===== src/rtl/dtim_ahb_port_pkg.sv =====
// dtim_ahb_port_pkg
// Shared constants for the DTIM bus port:
//   - configuration widths (physical address width, data width, DTIM size)
//   - AHB-Lite HTRANS / HRESP encodings used by every subordinate
//   - dtim_offset(): maps a bus address onto the DTIM index space
package dtim_ahb_port_pkg;

  localparam int PA_BITS    = 32;
  localparam int LLEN       = 64;
  localparam int LLEN_BYTES = LLEN / 8;
  localparam int OFF_BITS   = $clog2(LLEN_BYTES);
  // DTIM size in bytes; must be a power of two
  localparam int DTIM_RANGE = 4096;

  // Largest legal HSIZE is one full data word
  localparam logic [2:0] MAX_HSIZE = 3'(OFF_BITS);

  typedef enum logic [1:0] {
    HTRANS_IDLE   = 2'b00,
    HTRANS_BUSY   = 2'b01,
    HTRANS_NONSEQ = 2'b10,
    HTRANS_SEQ    = 2'b11
  } htrans_e;

  localparam logic HRESP_OKAY  = 1'b0;
  localparam logic HRESP_ERROR = 1'b1;

  // Range decode is external, so the offset simply wraps inside the DTIM
  function automatic logic [PA_BITS-1:0] dtim_offset(input logic [PA_BITS-1:0] addr);
    return addr & PA_BITS'(DTIM_RANGE - 1);
  endfunction

endpackage


===== src/rtl/dtim_bytemask.sv =====
// dtim_bytemask
// Combinational byte-lane decoder for an AHB transfer.
// Ports:
//   hsize    in  transfer size, log2 bytes
//   addr_lo  in  low address bits selecting the byte lane
//   mask     out byte enables: ((1 << 2^hsize) - 1) << addr_lo
//   misalign out address not aligned to 2^hsize
// Oversized transfers are not flagged here; the caller compares hsize
// against its own data width.
module dtim_bytemask #(
  parameter  int LLEN = 64,
  localparam int NB   = LLEN / 8,
  localparam int OFFB = $clog2(NB)
) (
  input  logic [2:0]      hsize,
  input  logic [OFFB-1:0] addr_lo,
  output logic [NB-1:0]   mask,
  output logic            misalign
);

  int lo_s;
  int sz_s;

  // Lane i is enabled when it falls inside [addr_lo, addr_lo + 2^hsize)
  always_comb begin
    lo_s     = int'(addr_lo);
    sz_s     = 32'sd1 <<< hsize;
    misalign = ((lo_s & (sz_s - 32'sd1)) != 32'sd0);
    mask     = '0;
    for (int i = 0; i < NB; i++) begin
      mask[i] = (i >= lo_s) && (i < (lo_s + sz_s));
    end
  end

endmodule


===== src/rtl/dtim_ahb_port.sv =====
// dtim_ahb_port
// AHB-Lite subordinate giving external managers access to the DTIM. The
// RAM port is shared with the core, which has priority; the bus waits
// while blocked and forces a one-cycle core stall once starvation reaches
// STARVE_LIMIT-1 blocked cycles.
// Ports:
//   clk, reset                  clock, synchronous active-high reset
//   HSEL..HWDATA                AHB-Lite subordinate inputs
//   HRDATA, HREADYOUT, HRESP    AHB-Lite subordinate outputs
//   CoreReqM                    core owns the RAM port this cycle
//   BusStallCore                one-cycle core stall to grant the bus
//   BusDTIMReq                  bus owns the RAM this cycle (mux select)
//   BusDTIMAdr/WE/ByteMask/WriteData  RAM request
//   BusDTIMReadData             RAM q, valid the cycle after a read slot
module dtim_ahb_port
  import dtim_ahb_port_pkg::*;
#(
  parameter int STARVE_LIMIT = 8
) (
  input  logic                  clk,
  input  logic                  reset,
  input  logic                  HSEL,
  input  logic [PA_BITS-1:0]    HADDR,
  input  logic                  HWRITE,
  input  logic [2:0]            HSIZE,
  input  logic [1:0]            HTRANS,
  input  logic                  HREADY,
  input  logic [LLEN-1:0]       HWDATA,
  output logic [LLEN-1:0]       HRDATA,
  output logic                  HREADYOUT,
  output logic                  HRESP,
  input  logic                  CoreReqM,
  output logic                  BusStallCore,
  output logic                  BusDTIMReq,
  output logic [PA_BITS-1:0]    BusDTIMAdr,
  output logic                  BusDTIMWE,
  output logic [LLEN_BYTES-1:0] BusDTIMByteMask,
  output logic [LLEN-1:0]       BusDTIMWriteData,
  input  logic [LLEN-1:0]       BusDTIMReadData
);

  localparam int                CNT_BITS = $clog2(STARVE_LIMIT + 1);
  localparam logic [CNT_BITS-1:0] CNT_LAST = CNT_BITS'(STARVE_LIMIT - 1);

  typedef enum logic [2:0] {
    S_IDLE     = 3'd0,
    S_WR       = 3'd1,
    S_RD_ISSUE = 3'd2,
    S_RD_DATA  = 3'd3,
    S_ERR1     = 3'd4,
    S_ERR2     = 3'd5
  } state_e;

  state_e                 state_r;
  state_e                 state_s;
  state_e                 kind_s;
  logic [PA_BITS-1:0]     addr_r;
  logic                   write_r;
  logic [LLEN_BYTES-1:0]  mask_r;
  logic                   err_r;
  logic [CNT_BITS-1:0]    cnt_r;
  logic [LLEN-1:0]        hrdata_r;

  logic                   xfer_s;
  logic                   accept_s;
  logic [LLEN_BYTES-1:0]  bm_mask_s;
  logic                   misalign_s;
  logic                   err_s;
  logic                   wants_s;
  logic                   stall_s;
  logic                   grant_s;
  logic                   done_s;
  logic                   load_s;

  dtim_bytemask #(.LLEN(LLEN)) u_bytemask (
    .hsize    (HSIZE),
    .addr_lo  (HADDR[OFF_BITS-1:0]),
    .mask     (bm_mask_s),
    .misalign (misalign_s)
  );

  // Address-phase decode: only NONSEQ/SEQ carry a transfer
  always_comb begin
    case (htrans_e'(HTRANS))
      HTRANS_IDLE, HTRANS_BUSY: xfer_s = 1'b0;
      HTRANS_NONSEQ, HTRANS_SEQ: xfer_s = 1'b1;
      default: xfer_s = 1'b0;
    endcase
    accept_s = HSEL & HREADY & xfer_s;
    err_s    = (HSIZE > MAX_HSIZE) | misalign_s;
    if (err_s) begin
      kind_s = S_ERR1;
    end else if (HWRITE) begin
      kind_s = S_WR;
    end else begin
      kind_s = S_RD_ISSUE;
    end
  end

  // Arbitration: the core wins unless starvation forces a stall. Reset
  // suppresses the grant so an abandoned write never reaches the RAM.
  assign wants_s      = (state_r == S_WR) | (state_r == S_RD_ISSUE);
  assign stall_s      = wants_s & CoreReqM & (cnt_r == CNT_LAST) & ~reset;
  assign grant_s      = wants_s & (~CoreReqM | stall_s) & ~reset;
  assign BusStallCore = stall_s;
  assign BusDTIMAdr   = addr_r;

  // Next-state logic; kept apart from the output block so HREADY (often
  // our own HREADYOUT fed back by the interconnect) never loops through it
  always_comb begin
    state_s = state_r;
    load_s  = 1'b0;
    case (state_r)
      S_IDLE, S_RD_DATA, S_ERR2: done_s = 1'b1;
      S_WR:                      done_s = grant_s;
      default:                   done_s = 1'b0;
    endcase
    if (done_s) begin
      if (accept_s) begin
        state_s = kind_s;
        load_s  = 1'b1;
      end else begin
        state_s = S_IDLE;
        load_s  = 1'b0;
      end
    end else begin
      case (state_r)
        S_WR:       state_s = S_WR;
        S_RD_ISSUE: state_s = grant_s ? S_RD_DATA : S_RD_ISSUE;
        S_ERR1:     state_s = S_ERR2;
        default:    state_s = S_IDLE;
      endcase
    end
  end

  // Bus response and RAM request outputs for the current state
  always_comb begin
    HREADYOUT        = 1'b1;
    HRESP            = HRESP_OKAY;
    HRDATA           = hrdata_r;
    BusDTIMReq       = 1'b0;
    BusDTIMWE        = 1'b0;
    BusDTIMByteMask  = '0;
    BusDTIMWriteData = '0;
    case (state_r)
      S_WR: begin
        if (grant_s) begin
          BusDTIMReq       = 1'b1;
          BusDTIMWE        = write_r;
          BusDTIMByteMask  = mask_r;
          BusDTIMWriteData = HWDATA;
          HREADYOUT        = 1'b1;
        end else begin
          HREADYOUT        = 1'b0;
        end
      end
      S_RD_ISSUE: begin
        HREADYOUT  = 1'b0;
        BusDTIMReq = grant_s;
      end
      S_RD_DATA: begin
        HRDATA = BusDTIMReadData;
      end
      S_ERR1: begin
        HRESP     = err_r ? HRESP_ERROR : HRESP_OKAY;
        HREADYOUT = 1'b0;
      end
      S_ERR2: begin
        HRESP     = err_r ? HRESP_ERROR : HRESP_OKAY;
      end
      default: begin
        HREADYOUT = 1'b1;
      end
    endcase
  end

  // State register
  always_ff @(posedge clk) begin
    if (reset) begin
      state_r <= S_IDLE;
    end else begin
      state_r <= state_s;
    end
  end

  // Address-phase capture
  always_ff @(posedge clk) begin
    if (reset) begin
      addr_r  <= '0;
      write_r <= 1'b0;
      mask_r  <= '0;
      err_r   <= 1'b0;
    end else if (load_s) begin
      addr_r  <= dtim_offset(HADDR);
      write_r <= HWRITE;
      mask_r  <= bm_mask_s;
      err_r   <= err_s;
    end
  end

  // Starvation counter: counts blocked cycles, cleared by any grant
  always_ff @(posedge clk) begin
    if (reset) begin
      cnt_r <= '0;
    end else if (grant_s) begin
      cnt_r <= '0;
    end else if (wants_s) begin
      cnt_r <= cnt_r + CNT_BITS'(1);
    end
  end

  // HRDATA keeps the last returned word outside RD_DATA
  always_ff @(posedge clk) begin
    if (reset) begin
      hrdata_r <= '0;
    end else if (state_r == S_RD_DATA) begin
      hrdata_r <= BusDTIMReadData;
    end
  end

endmodule


===== config.mk =====
export PLATFORM = ihp-sg13g2
export DESIGN_NAME = dtim_ahb_port
export DESIGN_NICKNAME = d
export VERILOG_FILES = /design/src/rtl/dtim_ahb_port_pkg.sv /design/src/rtl/dtim_bytemask.sv /design/src/rtl/dtim_ahb_port.sv
export SDC_FILE = /design/constraint.sdc
export NUM_CORES = 1
export LEC_CHECK = 0
export BUFFER_PORTS_ARGS = -buffer_cell sg13g2_buf_2
export CORE_MARGIN = 20
export CORE_UTILIZATION = 45
export DETAILED_ROUTE_END_ITERATION = 16
export PLACE_DENSITY = 0.82
export SYNTH_ARGS = -nofsm -noshare
export SYNTH_HDL_FRONTEND = slang
export SYNTH_SLANG_ARGS = --single-unit

===== constraint.sdc =====
create_clock -name clk -period 1.4 [get_ports clk]
set_input_delay 0.21 -clock clk [delete_from_list [all_inputs] [get_ports clk]]
set_output_delay 0.21 -clock clk [all_outputs]
set_load 0.01 [all_outputs]

==> results.toml, run 1 <==
[clocking]
h-tree-depth = 4
clock_sinks = 93
numCtsBuffers = 17
worstSkewPairLatency_ps = 290
postCtsHoldBufs = 0
clock_path_buffers = 2
cts_tree = "built"
cts_root_buffer = "buf_8"
clk_pin_slew_worst_paths_ps = 30

[synth]
syn_area_per_cell_um2 = 18.05
ys_warn_count = 1
ys.flop_type = "dfrbpq_1"
netlist_instances = 504
yosys-mux-area-fraction = 0.1296
synth_area_um2 = 9097
synth_comb_area_leader = "simple AND/OR/NAND/NOR gates"
synthXorXnorAreaFrac = 0.001596
synthTopCellsByArea = "dfrbpq_1 50%, mux2_1 13%, and2_1 7.5%"
synth_seq_area_share = 0.5008
synth-seq-cells = 93
synth-compound-area-share = 0.05683
yosysTopAreaCellShare = 0.5008
yosys.cell_types.count = 29
synth_simple_gate_area_frac = 0.2222
synth_largest_area_cell = "dfrbpq_1"

[setup_path]
max_stage_delay_ps = 180
path_max_fanout = 8
critPathLaunchType = "flip-flop"
path_buf_inv = 4
cp_top_family = "simple AND/OR/NAND/NOR gates"
end_kind = "primary output"
crit_slowest_cell = "dfrbpq_1"
path_cells = "nand3_1, o21ai_1, nand2b_1, nor2_2, buf_8, buf_8, buf_16, and2_1, buf_2"
cp.arrival_ps = 1370
critical_path_required_ps = 1190
path_class = "reg2out"
r2r-start = "cnt_r[0]"
startpoint = "cnt_r[0]"
critPathMostFrequentCell = "buf_8"

[sta]
tns_ps = -10890
period_needed_ps = 1583
rsz0062_at_grt = "yes"
fin_hold_ws_ps = 90.15
setup_viol = 117
hold_viol_final = 0
slew_viol_final = 0
max_freq_ghz = 0.6318
slew_headroom = 0.8739
worst_slack_ps = -182.9
drv_fanout = 1
fin_crit_sh = 1.131
tightest_slew_ps = 316.2
skew_ps = 2.776

[final_layout]
fin_area_um2 = 14640
final-seq-area_um2 = 4561
syn_to_final_growth_pct = 60.87
final_cell_mix = "306 x buf_2, 93 x tiehi, 90 x dfrbpq_1"
antennaDiodeCount = 0
layout-drive-gt1-share = 0.3789
multi_input_area_um2 = 3769
mostFrequentLayoutCell = "buf_2"
nFillCells = 785
instances_no_fill = 1003
fin_nets = 1173
fin_util = 0.7595

[floorplanning]
nWellTaps = 0
start_util = 0.4721
num_io_pins = 344
die-area_um2 = 33190
coreArea_um2 = 19270
dieWidth_um = 182.2
row_count = 36
die-height_um = 182.2

[outcome]
violations = "max-fanout violations, negative setup slack"
outcome = "complete, but fails checks"

[global_route]
metal3_usage = 0.1799
busiest_layer = "Metal2"
grt_use_metal2 = 0.2428
grt_pass1_wl_um = 37920
metal4_usage = 0
grt_pass1_vias = 4812
grt-ovfl-total = 0
grt_max_degree = 17
grt_antenna_before_repair = 0
grt_usage = 0.1040

[pwr]
p_total_mw = 6.562
p_leak_nw = 432.4
p_per_area_nw_per_um2 = 448.4
vdd_drop_max_mv = 12.11

[place]
pre_cts_ws_ps = -60.85
portBuffers = 302
dp_hpwl_um = 21090
place_area_um2 = 12470
dp.cells = 925
place_congestion = 0.6196

[routing]
wl_per_cell_um = 27.82
routed_via_density = 4.805
drc = 0
drtPass1Iterations = 4
drtAntennaViolNets = 0
wl_um = 27900
vias = 4819
drt_iter0_drc = 297

[flow_run]
drv_cap = 0

[min_path]
hold_class = "in2reg"
min_from = "HADDR[4]"
[Yosys cell counts, types with 9 or more instances]
cell type and n:
mux2_1 65, dfrbpq_1 93, and2_1 75, buf_4 9, nor2_1 17, o21ai_1 9
nand2_1 24, nor2b_1 68, nand2b_1 25, buf_8 15, buf_1 32, a21oi_1 30
[worst paths after layout]
| kind | endpoint | slack (ps) | depth (start not counted) |
|---|---|---|---|
| min | BusDTIMAdr[4] | 90 | 3 |
| max reg2reg | write_r | 80 | 9 |
| max | BusDTIMWriteData[29] | -180 | 9 |
| min reg2reg | err_r | 300 | 2 |
[where the power goes]
| part | total, mW | internal (mW) | switching, mW |
|---|---|---|---|
| logic | 0.418 | 0.210 | 0.208 |
| clock network | 2.50 | 1.71 | 0.789 |
| registers | 3.64 | 3.63 | 0.00922 |
| total | 6.56 | 5.56 | 1.01 |
[flip-flops by register name (all words and copies together), names as in the netlist]
name / count
mask_r: 8
BusDTIMAdr: 12
cnt_r: 4
err_r: 1
write_r: 1
state_r: 3
hrdata_r: 64
[cell families after synthesis]
group / after synthesis
compound gates: 52
xor+xnor: 1
buf+inv: 62
flops: 93
mux: 65
other cells: 2
simple gates: 229
[final cells by class]
| type | instances | area share |
|---|---|---|
| clock buffers | 17 | 0.05120 |
| clock inverters | 3 | 0.001116 |
| inverters | 4 | 0.001612 |
| multi-input cells | 347 | 0.2575 |
| flip-flops and latches | 93 | 0.3117 |
| tie cells | 113 | 0.05604 |
| repair buffers | 426 | 0.3209 |
[repair_timing]
action / 4_1_cts / 5_1_grt
setup buffers: 32 / 35
pin swaps: 22 / 21
resized for setup: 78 / 35
endpoints found under the setup margin: 136 / 152
[per-layer routing]
metal | wire, um | vias to the layer above | part of all wire
Metal1 | - | 2589 | -
Metal2 | 13890 | 2151 | 0.50
Metal5 | 0 | - | 0
Metal4 | 502 | 0 | 0.018
Metal3 | 13510 | 79 | 0.48
[tightest hold or removal path, cell delays in order]
cell and delay, ps:
buf_2 60, nand2_1 30, a21oi_1 50
Power figures use the tool's default switching activity.
==> run 2, diff against run 1 <==
==> constraint.sdc (replaced) <==
create_clock -name clk -period 1.46 [get_ports clk]
set_input_delay 0.219 -clock clk [delete_from_list [all_inputs] [get_ports clk]]
set_output_delay 0.219 -clock clk [all_outputs]
set_load 0.01 [all_outputs]
==> run 2 against run 1 <==
The run still ends with max-fanout violations, negative setup slack unresolved. Global-route usage is 0.95 points lower. First-iteration DRC count down 36%. Final area decreased by 7.0%. Via count is 9.0% lower. Clock skew barely moved. Non-clock buffer count shrank 51.
==> results.toml, run 2 (synthesis gave the netlist of run 1 again) <==
[clocking]
h-tree-depth = 4
clock_path_buffers = 2
worstSkewPairLatency_ps = 290
numCtsBuffers = 17
cts_root_buffer = "buf_8"
clk_pin_slew_worst_paths_ps = 30
clock_sinks = 93
postCtsHoldBufs = 0
cts_tree = "built"

[sta]
period_needed_ps = 1578
slew_viol_final = 0
skew_ps = 3.231
hold_viol_final = 0
worst_slack_ps = -118.3
setup_viol = 66
fin_crit_sh = 1.081
max_freq_ghz = 0.6336
drv_fanout = 1
tightest_slew_ps = 265.8
rsz0062_at_grt = "yes"
fin_hold_ws_ps = 99.80
slew_headroom = 0.8940

[final_layout]
multi_input_area_um2 = 3754
largest-register = "hrdata_r"
instances_no_fill = 952
nFillCells = 905
antennaDiodeCount = 0
mostFrequentLayoutCell = "buf_2"
layout-drive-gt1-share = 0.3834
final-seq-area_um2 = 4561
fin_nets = 1122
syn_to_final_growth_pct = 49.58
largest_reg_flops = 64
final_cell_mix = "313 x buf_2, 93 x tiehi, 90 x dfrbpq_1"

[floorplanning]
die-area_um2 = 33190
die-height_um = 182.2
start_util = 0.4721
dieWidth_um = 182.2
coreArea_um2 = 19270
row_count = 36
num_io_pins = 344
nWellTaps = 0

[routing]
drc = 0
wl_metal3_um = 12770
wl_um = 24720
drtAntennaViolNets = 0
vias = 4383
drt_iter0_drc = 191
drtPass1Iterations = 4
routed_via_density = 4.604
wl_metal4_um = 265
wl_per_cell_um = 25.96
drt-metal2-wl_um = 11690

[place]
dp.cells = 918
portBuffers = 302
dp_hpwl_um = 20970
place_congestion = 0.6261

[pwr]
vdd_drop_max_mv = 15.14
p_per_area_nw_per_um2 = 459.6
p_leak_nw = 461.2

[setup_path]
r2r-end = "BusDTIMAdr[8]"
critPathLaunchType = "flip-flop"
r2r_slack_ps = 70
worstSetupPathDepth = 9
critical_path_required_ps = 1240
end_kind = "primary output"
crit_slowest_cell = "dfrbpq_2"
crit_end = "BusDTIMWriteData[10]"
max_stage_delay_ps = 180
critPathMostFrequentCell = "buf_8"
cp.arrival_ps = 1360
startpoint = "cnt_r[1]"
r2r-start = "cnt_r[1]"
path_buf_inv = 4
path_cells = "nand3_1, o21ai_1, nand2b_1, nor2_2, buf_8, buf_8, buf_8, and2_1, buf_2"
path_class = "reg2out"
path_max_fanout = 8
worstRegToRegCells = 10
cp_top_family = "simple AND/OR/NAND/NOR gates"

[global_route]
metal3_usage = 0.1748
grt_usage = 0.09448
metal4_usage = 0
grt_pass1_wl_um = 34600
grt_antenna_before_repair = 0
grt_use_metal2 = 0.2057
grt-ovfl-total = 0
grt_max_degree = 17
grt_pass1_vias = 4578
busiest_layer = "Metal2"

[flow_run]
drv_cap = 0

[min_path]
hold_class = "in2reg"

[outcome]
violations = "max-fanout violations, negative setup slack"
outcome = "complete, but fails checks"
[run 2: cell types whose count changed in the layout (fill, tap and decap cells not counted), moves of 3 or more]
| cell | before | now |
|---|---|---|
| buf_4 | 2 | 7 |
| and2_1 | 72 | 75 |
| buf_16 | 35 | 19 |
| buf_2 | 306 | 313 |
| and2_2 | 3 | 0 |
| buf_8 | 20 | 15 |
| buf_1 | 80 | 38 |
[run 2: worst min-delay path by stage]
stage                         from            end  slack (ps)  depth (start not counted)
after floorplan           cnt_r[3]       cnt_r[3]         260                          2
after global placement    cnt_r[3]       cnt_r[3]         280                          2
after detailed placement  cnt_r[3]       cnt_r[3]         280                          2
after CTS                 HADDR[3]  BusDTIMAdr[3]          80                          3
after global routing      HADDR[3]  BusDTIMAdr[3]          70                          3
final                     HADDR[4]  BusDTIMAdr[4]         100                          3
[run 2: report_power, final]
group	internal, mW	total (mW)	switching (mW)
sequential	3.48	3.49	0.00980
clock	1.64	2.39	0.746
combinational	0.188	0.373	0.184
total	5.31	6.25	0.939
[run 2: timing repair]
item / 4_1_cts / 5_1_grt
resized for setup: 32 / 26
setup endpoints to repair: 128 / 110
setup buffers: 8 / 10
gates cloned: 0 / 0
pin swaps: 9 / 5
[run 2: cell type report]
cell class / instances / area share
sequential: 93 / 0.3352
multi-input combinational: 347 / 0.2759
timing repair buffer: 375 / 0.2707
tie: 113 / 0.06027
clock buffer: 17 / 0.05507
inverter: 4 / 0.001733
clock inverter: 3 / 0.001200
[run 2: stage by stage]
step	total power [mW]	setup TNS (ps)	instance area, um^2	setup slack [ps]	utilization
finish	6.254	-4505	13610	-118.3	0.7062
global placement	3.865	0	12410	60.62	0.6439
global route	6.410	-13290	13610	-231.8	0.7062
detailed placement	3.870	0	12410	24.42	0.6439
floorplan	3.713	0	9903	296.1	-
CTS	6.281	-4178	13380	-85.35	0.6943
[run 2: worst register-to-register path, stage delays in order, from the launching register on]
cell and delay, ps:
dfrbpq_2 180, nand3_1 100, buf_1 100, buf_1 70, or3_1 170, a221oi_1 150
buf_2 160, buf_8 100, buf_4 100, nand2b_1 80, a21oi_1 60
[run 2: routing by layer]
layer,up-vias,part of all wire
Metal1,2480,-
Metal3,42,0.52
Metal2,1861,0.47
Metal4,0,0.011
Metal5,-,0
==> run 3, diff against run 2 <==
==> constraint.sdc (replaced) <==
create_clock -name clk -period 2.05 [get_ports clk]
set_input_delay 0.3075 -clock clk [delete_from_list [all_inputs] [get_ports clk]]
set_output_delay 0.3075 -clock clk [all_outputs]
set_load 0.01 [all_outputs]
==> run 3 against run 2 <==
The run ends with max-fanout violations unresolved. Core utilization decreased by 2.1 points. Setup slack improved by 210 ps. Clock power decreased by 29%. Largest power group unchanged.
==> results.toml, run 3 (synthesis gave the netlist of run 1 again) <==
[setup_path]
path_max_fanout = 5
r2r_slack_ps = 90
critical_path_required_ps = 2210
critPathLaunchType = "flip-flop"
worstRegToRegCells = 21
end_kind = "flip-flop"
crit_slowest_cell = "dfrbpq_2"
critPathMostFrequentCell = "buf_1"
max_stage_delay_ps = 200
cp.arrival_ps = 2120
path_class = "reg2reg"
path_cells = "nand3_1, o21ai_1, buf_1, buf_1, buf_1, buf_1, buf_1, buf_1, buf_1, buf_1, buf_1, buf_1, buf_1, buf_1, buf_1, buf_1, buf_1, buf_1, a21o_1, a21oi_1, a21oi_1"

[floorplanning]
row_count = 36
die-height_um = 182.2
die-area_um2 = 33190
coreArea_um2 = 19270
start_util = 0.4721
nWellTaps = 0
dieWidth_um = 182.2
num_io_pins = 344

[final_layout]
layout-drive-gt1-share = 0.3523
nFillCells = 934
largest-register = "hrdata_r"
mostFrequentLayoutCell = "buf_2"
antennaDiodeCount = 0
syn_to_final_growth_pct = 45.13
final_cell_mix = "309 x buf_2, 93 x tiehi, 92 x dfrbpq_1"
largest_reg_flops = 64
fin_nets = 1121

[sta]
skew_ps = 7.661
fin_crit_sh = 0.9541
tightest_slew_ps = 256.7
period_needed_ps = 1956
tns_ps = 0
drv_fanout = 1
max_freq_ghz = 0.5113
fin_hold_ws_ps = 183.8
slew_viol_final = 0
hold_viol_final = 0
setup_viol = 0
slew_headroom = 0.8976

[flow_run]
drv_cap = 0

[place]
place_congestion = 0.6367
dp_hpwl_um = 21270
portBuffers = 302

[clocking]
clock_path_buffers = 2
postCtsHoldBufs = 0
clk_pin_slew_worst_paths_ps = 30
worstSkewPairLatency_ps = 290
clock_sinks = 93
cts_tree = "built"
h-tree-depth = 4
cts_root_buffer = "buf_8"
numCtsBuffers = 17

[routing]
vias = 4377
wl_metal4_um = 333
drc = 0
drt_iter0_drc = 145
wl_um = 24540
wl_metal3_um = 12590
wl_per_cell_um = 25.80
drtAntennaViolNets = 0
routed_via_density = 4.603
drtPass1Iterations = 4
drt-metal2-wl_um = 11620

[pwr]
vdd_drop_max_mv = 34.61
p_per_area_nw_per_um2 = 336.2
p_leak_nw = 474.8

[outcome]
outcome = "complete, but fails checks"
violations = "max-fanout violations"

[global_route]
grt_pass1_wl_um = 34350
grt-ovfl-total = 0
grt_usage = 0.09395
grt_max_degree = 17
grt_antenna_before_repair = 0
grt_pass1_vias = 4592

[min_path]
hold_class = "in2reg"
hold_depth = 3
run 3: repair_timing:
action | CTS | global route
setup buffers | 0 | 18
gates resized for setup | 0 | 7
setup endpoints to repair | 0 | 76
run 3: metrics by stage:
step                        util  cells  worst slack, ps  instance area (um^2)  power (mW)
after floorplan                -    615            797.6                  9903       2.644
after global placement    0.6379    913            354.0                 12290       2.747
after detailed placement  0.6379    913            333.5                 12290       2.752
after CTS                 0.6776    933            19.38                 13060       4.456
after global routing      0.6852    951           -108.0                 13200       4.559
final                     0.6852    951            94.03                 13200       4.439
run 3: routing by layer:
metal   up-vias  share of wire  GRT usage
Metal5        -              0          0
Metal4        0          0.014  0.0009430
Metal3       47           0.51     0.1722
Metal2     1854           0.47     0.2057
Metal1     2476              -          -
run 3: critical path: cells and delay by family (launching register included):
family / cells / cell delay, ps
flops: 1 / 200
buf+inv: 16 / 1090
compound gates: 4 / 390
simple gates: 1 / 140
run 3: final cells by class:
cell class	instances	area [um^2]	area share
clock inverters	3	16.33	0.001237
clock buffers	17	749.3	0.05675
flip-flops and latches	93	4558	0.3452
multi-input cells	347	3739	0.2832
tie cells	113	820.1	0.06211
repair buffers	374	3297	0.2497
inverters	4	23.59	0.001786
run 3: power breakdown:
group / switching, mW / internal (mW) / total, mW
clock network: 0.522 / 1.17 / 1.69
registers: 0.00698 / 2.48 / 2.49
logic: 0.130 / 0.128 / 0.259
total: 0.659 / 3.78 / 4.44
run 3: final timing paths:
kind,start,end
setup / recovery,cnt_r[0],state_r[0]
setup reg to reg,cnt_r[0],state_r[0]
hold / removal,HADDR[7],BusDTIMAdr[7]
hold reg to reg,cnt_r[3],cnt_r[3]
